--- src/rtl/riscv_pkg.sv ---
// Shared RV32I pipeline definitions.
// Holds the data width and the hazard-controller state encoding.
package riscv_pkg;

    localparam int XLEN = 32;

    localparam logic [1:0] ST_RUN      = 2'd0;
    localparam logic [1:0] ST_DRAIN    = 2'd1;
    localparam logic [1:0] ST_REDIRECT = 2'd2;

    typedef enum logic [1:0] {
        S_RUN      = ST_RUN,
        S_DRAIN    = ST_DRAIN,
        S_REDIRECT = ST_REDIRECT
    } state_e;

endpackage

--- src/rtl/sat_counter.sv ---
// Saturating up-counter used for the pipeline performance counters.
// The counter stops at all-ones and never wraps.
module sat_counter #(
    parameter int W = 16
) (
    input  logic         clk,
    input  logic         rst,
    input  logic         inc,
    output logic [W-1:0] q
);

    always_ff @(posedge clk or posedge rst) begin
        if (rst) begin
            q <= '0;
        end else if (inc && (q != '1)) begin
            q <= q + W'(1);
        end
    end

endmodule

--- src/rtl/pipe_hazard_ctrl.sv ---
// Stall / flush / redirect controller for the 5-stage RV32I pipeline.
// Resolves load-use, taken branches, memory waits and ecall trap sequencing.
module pipe_hazard_ctrl
    import riscv_pkg::*;
#(
    parameter int XLEN         = riscv_pkg::XLEN,
    parameter int DRAIN_CYCLES = 3,
    parameter int CNT_W        = 16
) (
    input  logic             clk,
    input  logic             rst,
    input  logic             id_valid,
    input  logic [4:0]       id_rs1,
    input  logic [4:0]       id_rs2,
    input  logic             id_use_rs1,
    input  logic             id_use_rs2,
    input  logic             id_ecall,
    input  logic             ex_valid,
    input  logic [4:0]       ex_rd,
    input  logic             ex_mem_re,
    input  logic             ex_br_taken,
    input  logic [XLEN-1:0]  ex_br_target,
    input  logic [XLEN-1:0]  csr_mtvec,
    input  logic             mem_busy,
    output logic             pc_stall,
    output logic             if_id_stall,
    output logic             if_id_flush,
    output logic             id_ex_bubble,
    output logic             pipe_freeze,
    output logic             redirect_valid,
    output logic [XLEN-1:0]  redirect_pc,
    output logic             trap_busy,
    output logic [CNT_W-1:0] stall_cnt,
    output logic [CNT_W-1:0] flush_cnt
);

    state_e     state;
    logic [3:0] drain_cnt;

    logic br_taken;
    logic ecall;
    logic rs1_hit;
    logic rs2_hit;
    logic load_use;
    logic unused_mtvec_lsb;

    assign br_taken = ex_valid & ex_br_taken;
    assign ecall    = id_valid & id_ecall;
    assign rs1_hit  = id_use_rs1 & (id_rs1 == ex_rd);
    assign rs2_hit  = id_use_rs2 & (id_rs2 == ex_rd);
    assign load_use = id_valid & ex_valid & ex_mem_re
                    & (ex_rd != 5'd0) & (rs1_hit | rs2_hit);

    assign unused_mtvec_lsb = ^csr_mtvec[1:0];

    // Async reset clears state at once, so trap_busy drops with rst.
    assign trap_busy = (state != S_RUN);

    always_comb begin
        pc_stall       = 1'b0;
        if_id_stall    = 1'b0;
        if_id_flush    = 1'b0;
        id_ex_bubble   = 1'b0;
        pipe_freeze    = 1'b0;
        redirect_valid = 1'b0;
        redirect_pc    = '0;
        if (rst) begin
            pc_stall = 1'b0;
        end else if (mem_busy) begin
            pipe_freeze = 1'b1;
            pc_stall    = 1'b1;
            if_id_stall = 1'b1;
        end else begin
            case (state)
                S_RUN: begin
                    if (br_taken) begin
                        redirect_valid = 1'b1;
                        redirect_pc    = ex_br_target;
                        if_id_flush    = 1'b1;
                        id_ex_bubble   = 1'b1;
                    end else if (ecall) begin
                        pc_stall    = 1'b1;
                        if_id_flush = 1'b1;
                    end else if (load_use) begin
                        pc_stall     = 1'b1;
                        if_id_stall  = 1'b1;
                        id_ex_bubble = 1'b1;
                    end
                end
                S_DRAIN: begin
                    pc_stall     = 1'b1;
                    if_id_stall  = 1'b1;
                    id_ex_bubble = 1'b1;
                end
                S_REDIRECT: begin
                    redirect_valid = 1'b1;
                    redirect_pc    = {csr_mtvec[XLEN-1:2], 2'b00};
                    if_id_flush    = 1'b1;
                    id_ex_bubble   = 1'b1;
                end
                default: begin
                    pc_stall = 1'b0;
                end
            endcase
        end
    end

    always_ff @(posedge clk or posedge rst) begin
        if (rst) begin
            state     <= S_RUN;
            drain_cnt <= 4'd0;
        end else if (!mem_busy) begin
            case (state)
                S_RUN: begin
                    if (!br_taken && ecall) begin
                        state     <= S_DRAIN;
                        drain_cnt <= 4'(DRAIN_CYCLES);
                    end
                end
                S_DRAIN: begin
                    drain_cnt <= drain_cnt - 4'd1;
                    if (drain_cnt == 4'd1) begin
                        state <= S_REDIRECT;
                    end
                end
                S_REDIRECT: begin
                    state <= S_RUN;
                end
                default: begin
                    state <= S_RUN;
                end
            endcase
        end
    end

    sat_counter #(.W(CNT_W)) u_stall_cnt (
        .clk (clk),
        .rst (rst),
        .inc (pc_stall),
        .q   (stall_cnt)
    );

    sat_counter #(.W(CNT_W)) u_flush_cnt (
        .clk (clk),
        .rst (rst),
        .inc (if_id_flush),
        .q   (flush_cnt)
    );

endmodule

--- config.mk ---
export PLATFORM = asap7
export DESIGN_NAME = pipe_hazard_ctrl
export DESIGN_NICKNAME = d
export VERILOG_FILES = /design/src/rtl/riscv_pkg.sv /design/src/rtl/sat_counter.sv /design/src/rtl/pipe_hazard_ctrl.sv
export SDC_FILE = /design/constraint.sdc
export NUM_CORES = 1
export LEC_CHECK = 0
export ABC_AREA = 1
export BUFFER_PORTS_ARGS = -buffer_cell BUFx2_ASAP7_75t_R
export CAP_MARGIN = 20
export CORE_UTILIZATION = 40
export CORNER = BC
export CTS_CLUSTER_DIAMETER = 8
export DETAILED_ROUTE_END_ITERATION = 12
export PLACE_DENSITY = 0.71
export REMOVE_ABC_BUFFERS = 1
export SLEW_MARGIN = 20
export SYNTH_ARGS = -nofsm -noshare
export SYNTH_HDL_FRONTEND = slang
export SYNTH_HIERARCHICAL = 1
export SYNTH_MINIMUM_KEEP_SIZE = 0
export SYNTH_SLANG_ARGS = --single-unit
--- constraint.sdc ---
# times in ps, capacitances in fF
create_clock -name clk -period 210 [get_ports clk]
set_clock_uncertainty 15 [all_clocks]
set_input_delay 10.5 -clock clk [delete_from_list [all_inputs] [get_ports clk]]
set_output_delay 10.5 -clock clk [all_outputs]
set_load 5 [all_outputs]
**Word-level counts from Yosys, hierarchy flattened**

Cells that the tools add are included.

- Register bits after elaboration: 38
- Input port bits: 89
- Output and inout bits: 71
- Logic and storage cells: 72

- $add $sub $neg: 3
- Equality and inequality tests: 9
- Muxes and demuxes: 35
- Bitwise operators: 10
- Reduce and logical (&&, ||, !) cells: 11

Operators with widths:

| kind | count |
|---|---|
| 32-bit 2-to-1 mux | 3 |
| 32-bit one-hot mux with 2 select lines | 1 |
| 16-bit by 1-bit adder with 16-bit output (second input constant) | 2 |
| 16-bit inequality test (second input constant) | 2 |
| 1-bit 2-to-1 mux | 21 |
| 5-bit == test | 2 |
| 1-bit one-hot mux with 2 select lines | 5 |
| 1-bit AND | 8 |
| 4-bit one-hot mux with 2 select lines | 1 |
| 3-bit AND reduction | 2 |
| 5-bit nonzero test | 1 |
| 4-bit by 1-bit == test with 1-bit output (second input constant) | 1 |
| 2-bit 2-to-1 mux | 2 |
| 4-bit 2-to-1 mux | 1 |
| 2-bit inequality test (second input constant) | 2 |
| 2-bit one-hot mux with 2 select lines | 1 |
| 2-bit nonzero test | 2 |
| 4-bit by 1-bit subtractor with 4-bit output (second input constant) | 1 |
| 1-bit logical AND | 3 |
| 2-bit by 1-bit == test with 1-bit output (second input constant) | 1 |
| 2-bit == test (second input constant) | 1 |
| 2-bit zero test | 1 |
| 2-bit OR reduction | 1 |
| 1-bit zero test | 1 |
| other kinds (2) | 2 |

**Depth between registers and ports, before layout**

Gate-level depths: netlist (run 1).

- Depth in word-level cells: 11
- Gate-level depth with buffers: 11
- Mapped depth without buffers: 11

**Hierarchy**

The synthesis (run 1) kept the hierarchy.

Modules (own cells, without submodules):

| module | times used | cells each | area an instance (µm²) | sequential area each (µm²) |
|---|---|---|---|---|
| sat_counter | 2 | 121 | 16.053 | 6.065 |
| pipe_hazard_ctrl | 1 | 158 | 17.379 | 2.274 |

**Worst setup path after synthesis (run 1)**

No wires, ideal clock.

- Kind: register -> register
- From: register state[1]
- To: register u_flush_cnt.q[8]
- Library setup time: 14.7 ps
- Arrival: 237.4 ps
- Data required time: 180.3 ps
- Setup slack: -57.2 ps
- Stages on the path, launching flop included: 10
- Path buffers: 1
- Clock period less this slack: 267.2 ps
- Cells stage by stage: DFFASRHQNx1 -> BUFx4f -> INVx1 -> AO21x1 -> AND2x2 -> AO21x1 -> NAND3x1 -> NOR2x1 -> NAND2x1 -> XOR2x2

- Word-level cells in the longest chain between the ends: 5
- Elaborated cells between the ends (all ways): 6
- Classes of those cells: eq/ne: 1; mux: 3; reduce/logical: 2

Ends and longest elaborated chain:

| item | line | text |
|---|---|---|
| start, declared | pipe_hazard_ctrl.sv:37 | `state_e state;` |
| start signal, assigned | pipe_hazard_ctrl.sv:110 | `state <= S_RUN;` |
| start signal, assigned | pipe_hazard_ctrl.sv:116 | `state <= S_DRAIN;` |
| start signal, assigned | pipe_hazard_ctrl.sv:123 | `state <= S_REDIRECT;` |
| 2-bit == test / 2-bit zero test (equally long branches) | pipe_hazard_ctrl.sv:74 | `case (state)` |
| 1-bit one-hot mux with 2 select lines (*) | pipe_hazard_ctrl.sv:74 |  |
| 1-bit 2-to-1 mux (*) | pipe_hazard_ctrl.sv:69 | `end else if (mem_busy) begin` |
| 1-bit 2-to-1 mux (*) | pipe_hazard_ctrl.sv:67 | `if (rst) begin` |
| named net if_id_flush | pipe_hazard_ctrl.sv:27 | `output logic if_id_flush,` |
| 1-bit logical AND (*) | sat_counter.sv:15 | `end else if (inc && (q != '1)) begin` |
| end signal, assigned | sat_counter.sv:16 | `q <= q + W'(1);` |
| end, declared | sat_counter.sv:9 | `output logic [W-1:0] q` |

Mark *: on every way through the listed nets, which the timed path passes. The rest lies on a longest branch.
A chain may end at the register's enable or synchronous reset.

**Worst setup path in the final report (run 1)**

- From: register state[0]
- To: output redirect_pc[10]

- Word-level cells in the longest chain between the ends: 4
- Elaborated cells between the ends (all ways): 5
- Classes of those cells: eq/ne: 1; mux: 3; reduce/logical: 1

Ends and longest elaborated chain:

| item | line | text |
|---|---|---|
| 2-bit == test / 2-bit zero test (equally long branches) | pipe_hazard_ctrl.sv:74 |  |
| 32-bit one-hot mux with 2 select lines (*) | pipe_hazard_ctrl.sv:74 |  |
| 32-bit 2-to-1 mux (*) | pipe_hazard_ctrl.sv:69 |  |
| 32-bit 2-to-1 mux (*) | pipe_hazard_ctrl.sv:67 |  |
| end, declared | pipe_hazard_ctrl.sv:31 | `output logic [XLEN-1:0] redirect_pc,` |

Every way passes the cells marked *; elsewhere a longest branch is shown, timed or not.

==> reports/metrics.cfg, run 1 <==
[run_status]
status=finished with violations
violations=negative setup slack

[power]
leakage_nw=48.5
powerDensity_nw_per_um2=24500
irDropWorstVdd_mv=13.0

[drt]
num_vias=4357
first_pass_iters=4
drt-initial-drc-count=34
m4_length_um=203
drc=0
wl_m2_um=438
wirelength_um=1270
m3_length_um=593
via_per_inst=5.98
wl_per_cell_um=1.74
top_layer=M5
ant_nets=0

[final_layout]
drive_gt1_frac=0.539
ff_latch_area_um2=14.4
multi_input_area_um2=32.1
diodes=0
layout.nets=737
fin_cells=729
post-route-util=0.620
fillers=640
areaGrowthSynthToFinish_pct=49.9

[placed_design]
gp_congestion=0.615
hpwl_um=1030
pre_cts_slack_ps=-20.5
numPortBuffers=157
post-place-cells=699

[synthesis]
synthCells=400
synth_area_um2=49.5
synthSimpleGateAreaFrac=0.345
ys_warn_count=34
synth_area_leaders=DFFASRHQNx1 29%, XOR2x2 11%, NOR2x1 9.4%
yosys_most_used_dff=DFFASRHQNx1
yosys.area_share.xor_xnor=0.113
async_flop_share=1.00
synth_compound_area_frac=0.170
synth-adder-area-share=0
syn_avg_cell_area_um2=0.124
synth-seq-area-share=0.291
yosysTopAreaCellShare=0.291
synthDistinctLibCells=23
synth_comb_area_leader=simple AND/OR/NAND/NOR gates
synth.largest_area_cell=DFFASRHQNx1
ys_ff_latch=38

[timing]
hold_viol=0
clock.fmax_mhz=3960
worst_pin_slew_ps=101
min_period_ps=253
setup_tns_ps=-1723
finalSetupViolCount=68
rsz0062_at_grt=yes
final.setup.worst_slack_ps=-42.8
slew_headroom=0.685
slew_viol_final=0
period_share=1.20

[critical_path]
reg2regPathDepth=10
slowest_stage=DFFASRHQNx1
critPathMaxStageDelay_ps=45
setup.worst_path.class=reg2out
cp_max_fo=7
crit_path_frequent_cell=BUFx6f
reg2reg_slack_ps=-29
cp.arrival_ps=227
r2r_end=u_flush_cnt/q[11]$_DFFE_PP0P_
worst_ep_required_time_ps=185
cp-end-kind=output port
crit_chain=BUFx3, BUFx6f, AND4x2, BUFx6f, AO32x1, AND2x2, BUFx6f
r2r_start=state[1]$_DFFE_PP0P_
critPathLaunchType=flop

[global_route]
grt.overflow.total=0
grt_max_degree=33
grt_pass1_wl_um=2080
grt_usage=0.0901
first_global_vias=4426

[floorplanning]
start_util=0.414
rows=40
dieArea_um2=172
die_w_um=13.1
io_pins=160
core_area_um2=120
fp.dieH_um=13.1

[hold_path]
hp-class=in2reg
min_from=ex_valid
hold-path-endpoint=state[0]$_DFFE_PP0P_
min_path_cells=5

[clocking]
cts_sinks=38
clkTransAtPathRegs_ps=17
cts_buffers=5
clock-root-buffer=BUFx4
insertion_delay_ps=42
cts-htree-levels=2
cts_tree=built
clk_path_buf_depth=2

[job]
maxCapViolations=0

-- area by class of cell --
cell class                 count  area share
sequential                    38       0.194
inverter                      57      0.0372
timing repair buffer         221       0.269
multi-input combinational    287       0.432
tie                           38      0.0224
clock buffer                   8      0.0134
tap                           80      0.0315
-- state kept, by name, summed over array words and instances (netlist names) --
register	flops
drain_cnt	4
u_stall_cnt/q	16
state	2
u_flush_cnt/q	16
-- critical path: cells and delay by family (launching register included) --
family                 cells  cell delay (ps)
DFF                        1               45
buffers and inverters      4               62
AOI/OAI and AO/OA          1               21
and+or+nand+nor            2               54
-- cell usage after synthesis, types with 4 or more instances --
master        n
AND3x1       15
NAND3x1       6
AO21x1        7
AOI21x1      16
OAI21x1      17
INVx1        51
XOR2x2       35
NAND2x1      44
NAND2x2       9
BUFx2        13
AND2x2       40
NOR2x2        8
INVx2         4
DFFASRHQNx1  38
AO32x1       30
NOR2x1       53
-- repair_timing --
| action | CTS | global route |
|---|---|---|
| hold endpoints to repair | 39 | 0 |
| setup buffers | 11 | 6 |
| gates resized for setup | 131 | 9 |
| hold buffers | 5 | 0 |
| endpoints found under the setup margin | 64 | 71 |
| pin swaps | 24 | 15 |
| gates cloned | 3 | 0 |
-- worst max path at each step --
stage / from / end / cells after the start
floorplan: state[0]$_DFFE_PP0P_ / u_flush_cnt/q[8]$_DFFE_PP0P_ / 7
global placement: ex_rd[0] / u_stall_cnt/q[8]$_DFFE_PP0P_ / 11
detailed placement: ex_rd[0] / u_stall_cnt/q[8]$_DFFE_PP0P_ / 11
CTS: state[0]$_DFFE_PP0P_ / redirect_pc[10] / 7
global route: state[0]$_DFFE_PP0P_ / redirect_pc[10] / 7
finish: state[0]$_DFFE_PP0P_ / redirect_pc[10] / 7
-- power breakdown --
group	internal (W)	switching [W]
combinational	0.000557	0.000638
clock	0.000116	0.0000880
sequential	0.000331	0.0000837
total	0.00100	0.000809
-- cells by family after synthesis --
logic type	after synthesis
compound gates	74
xor+xnor	35
buf+inv	72
flops	38
other cells	3
simple gates	178
-- per-stage QoR --
step / power [W] / hold WS, ps / instance area, um^2
after floorplan: 0.00117 / -6.88 / 49.8
after global placement: 0.00145 / 23.2 / 67.3
after detailed placement: 0.00146 / 23.7 / 67.3
after CTS: 0.00178 / 0.102 / 73.3
after global routing: 0.00188 / 1.56 / 74.2
final: 0.00181 / 2.07 / 74.2
-- layout by cell type (no fill, tap or decap), drive strengths merged --
cell type  instances
DFFASRHQN         38
INV               57
NAND2             53
OR4                2
OA21               2
TIEHI             38
AO21               7
OAI21             17
NAND3              6
AO32              30
NOR2              61
AO22               2
AND2              40
BUF              229
AND3              15
AND4               1
XOR2              35
AOI21             16
-- metal layers --
metal  GRT usage  up-vias
M3         0.177      296
M2         0.176     2275
M4        0.0676       42
M5        0.0205        0
M6             0        0
M1             -     1744
M7             0        -
Note: power is estimated with default switching activity, not from simulation.
==> run 2, diff against run 1 <==
CORE_UTILIZATION = 46   (was 40)
PLACE_DENSITY = 0.8   (was 0.71)
==> reports/metrics.cfg, run 2 (same netlist as run 1, synthesis figures left out) <==
[timing]
min_period_ps=255
hold_viol=0
period_share=1.21
slew_viol_final=0
setup_tns_ps=-2149
clock.fmax_mhz=3930
slew_headroom=0.676
final.setup.worst_slack_ps=-44.7
finalSetupViolCount=68
worst_pin_slew_ps=104
rsz0062_at_grt=yes

[final_layout]
areaGrowthSynthToFinish_pct=50.4
fillers=531
multi_input_area_um2=32.1
drive_gt1_frac=0.542
layout.nets=743
diodes=0
fin_cells=731
top_regs=u_flush_cnt/q (16), u_stall_cnt/q (16), drain_cnt (4)
ff_latch_area_um2=14.4
final_common_cell=BUFx2
final_cell_mix=135 x BUFx2, 52 x BUFx3, 51 x NOR2x1

[critical_path]
worst_ep_required_time_ps=185
setup.worst_path.class=reg2out
critPathLaunchType=flop
cp_max_fo=8
crit_buf_inv=4
crit_chain=BUFx3, BUFx6f, AND4x2, BUFx6f, AO32x1, AND2x2, BUFx6f
cp.arrival_ps=229
cp-end-kind=output port
slowest_stage=DFFASRHQNx1
crit_path_frequent_cell=BUFx6f
critPathMaxStageDelay_ps=48
critPathTopFamily=buffers and inverters

[placed_design]
gp_congestion=0.627
hpwl_um=1060
numPortBuffers=157
pre_cts_slack_ps=-20.1
post-place-cells=696

[drt]
ant_nets=0
via_per_inst=6.08
drc=0
drt-initial-drc-count=98
wl_per_cell_um=1.85
first_pass_iters=3
wirelength_um=1350
num_vias=4448

[clocking]
cts-htree-levels=2
cts_tree=built
clock-root-buffer=BUFx2
clkTransAtPathRegs_ps=31
cts_buffers=5
clk_path_buf_depth=2
insertion_delay_ps=42
cts_sinks=38

[floorplanning]
io_pins=160
rows=38
start_util=0.468
die_w_um=12.4
fp.dieH_um=12.4
core_area_um2=106
dieArea_um2=153

[global_route]
first_global_vias=4508
grt.overflow.total=0
grt_max_degree=32
grt_usage=0.108
grt_pass1_wl_um=2110

[power]
powerDensity_nw_per_um2=23800
leakage_nw=48.9
finalPower_w=0.00177
irDropWorstVdd_mv=10.6

[run_status]
status=finished with violations
violations=negative setup slack

[hold_path]
hp-class=in2reg

[job]
maxCapViolations=0

[run 2: cell types whose count changed in the layout (fill, tap and decap cells not counted), sizes merged]
cell	previous run	this run
BUF	229	232
INV	57	60
[run 2: cell type report]
class / instances / area share
Clock buffer: 5 / 0.00490
Clock inverter: 3 / 0.00333
Inverter: 57 / 0.0368
Multi-Input combinational cell: 287 / 0.431
Sequential cell: 38 / 0.194
Tap cell: 76 / 0.0298
Tie cell: 38 / 0.0223
Timing Repair Buffer: 227 / 0.278
[run 2: metrics by stage]
stage / util / hold slack [ps] / cell area (um^2)
floorplan: - / -6.88 / 49.8
global placement: 0.636 / 23.4 / 67.3
detailed placement: 0.636 / 23.9 / 67.3
CTS: 0.683 / 0.635 / 72.3
global route: 0.703 / 2.94 / 74.4
finish: 0.703 / 3.81 / 74.4
[run 2: final timing paths]
path / from / to / slack, ps / depth (start not counted)
max: state[0]$_DFFE_PP0P_ / redirect_pc[14] / -45 / 7
min: mem_busy / state[0]$_DFFE_PP0P_ / 4 / 5
max reg2reg: state[0]$_DFFE_PP0P_ / u_stall_cnt/q[12]$_DFFE_PP0P_ / -41 / 11
min reg2reg: u_stall_cnt/q[2]$_DFFE_PP0P_ / u_stall_cnt/q[2]$_DFFE_PP0P_ / 28 / 1
max in group asynchronous: rst / u_stall_cnt/q[10]$_DFFE_PP0P_ / 137 / 5
min in group asynchronous: rst / drain_cnt[3]$_DFFE_PP0P_ / 9 / 6
[run 2: routing by layer]
metal	vias up	global-route usage	routed length, um
M4	57	0.0834	228
M5	2	0.0321	51
M6	0	0	0
M7	-	0	0
M3	323	0.215	635
M2	2310	0.203	434
M1	1756	-	-
[run 2: repair_timing]
item	4_1_cts	5_1_grt
setup buffers	8	8
gates resized for setup	114	26
hold endpoints to repair	39	1
hold buffers	8	1
setup endpoints to repair	65	71
pin swaps	7	27
cloned	3	0
[run 2: worst reg2reg max path: cells and delay by family (launching register included)]
family / cells / stage delay, ps
DFF: 1 / 48
buffers and inverters: 5 / 69
AOI/OAI and AO/OA: 1 / 19
and+or+nand+nor: 4 / 61
xor gates and xnor gates: 1 / 25
[run 2: where the power goes]
part	leakage (nW)	switching [W]	total [W]	internal, W
registers	4.22	0.0000831	0.000413	0.000330
logic	44.3	0.000646	0.00121	0.000568
clock network	0.397	0.000103	0.000144	0.0000414
total	48.9	0.000832	0.00177	0.000940
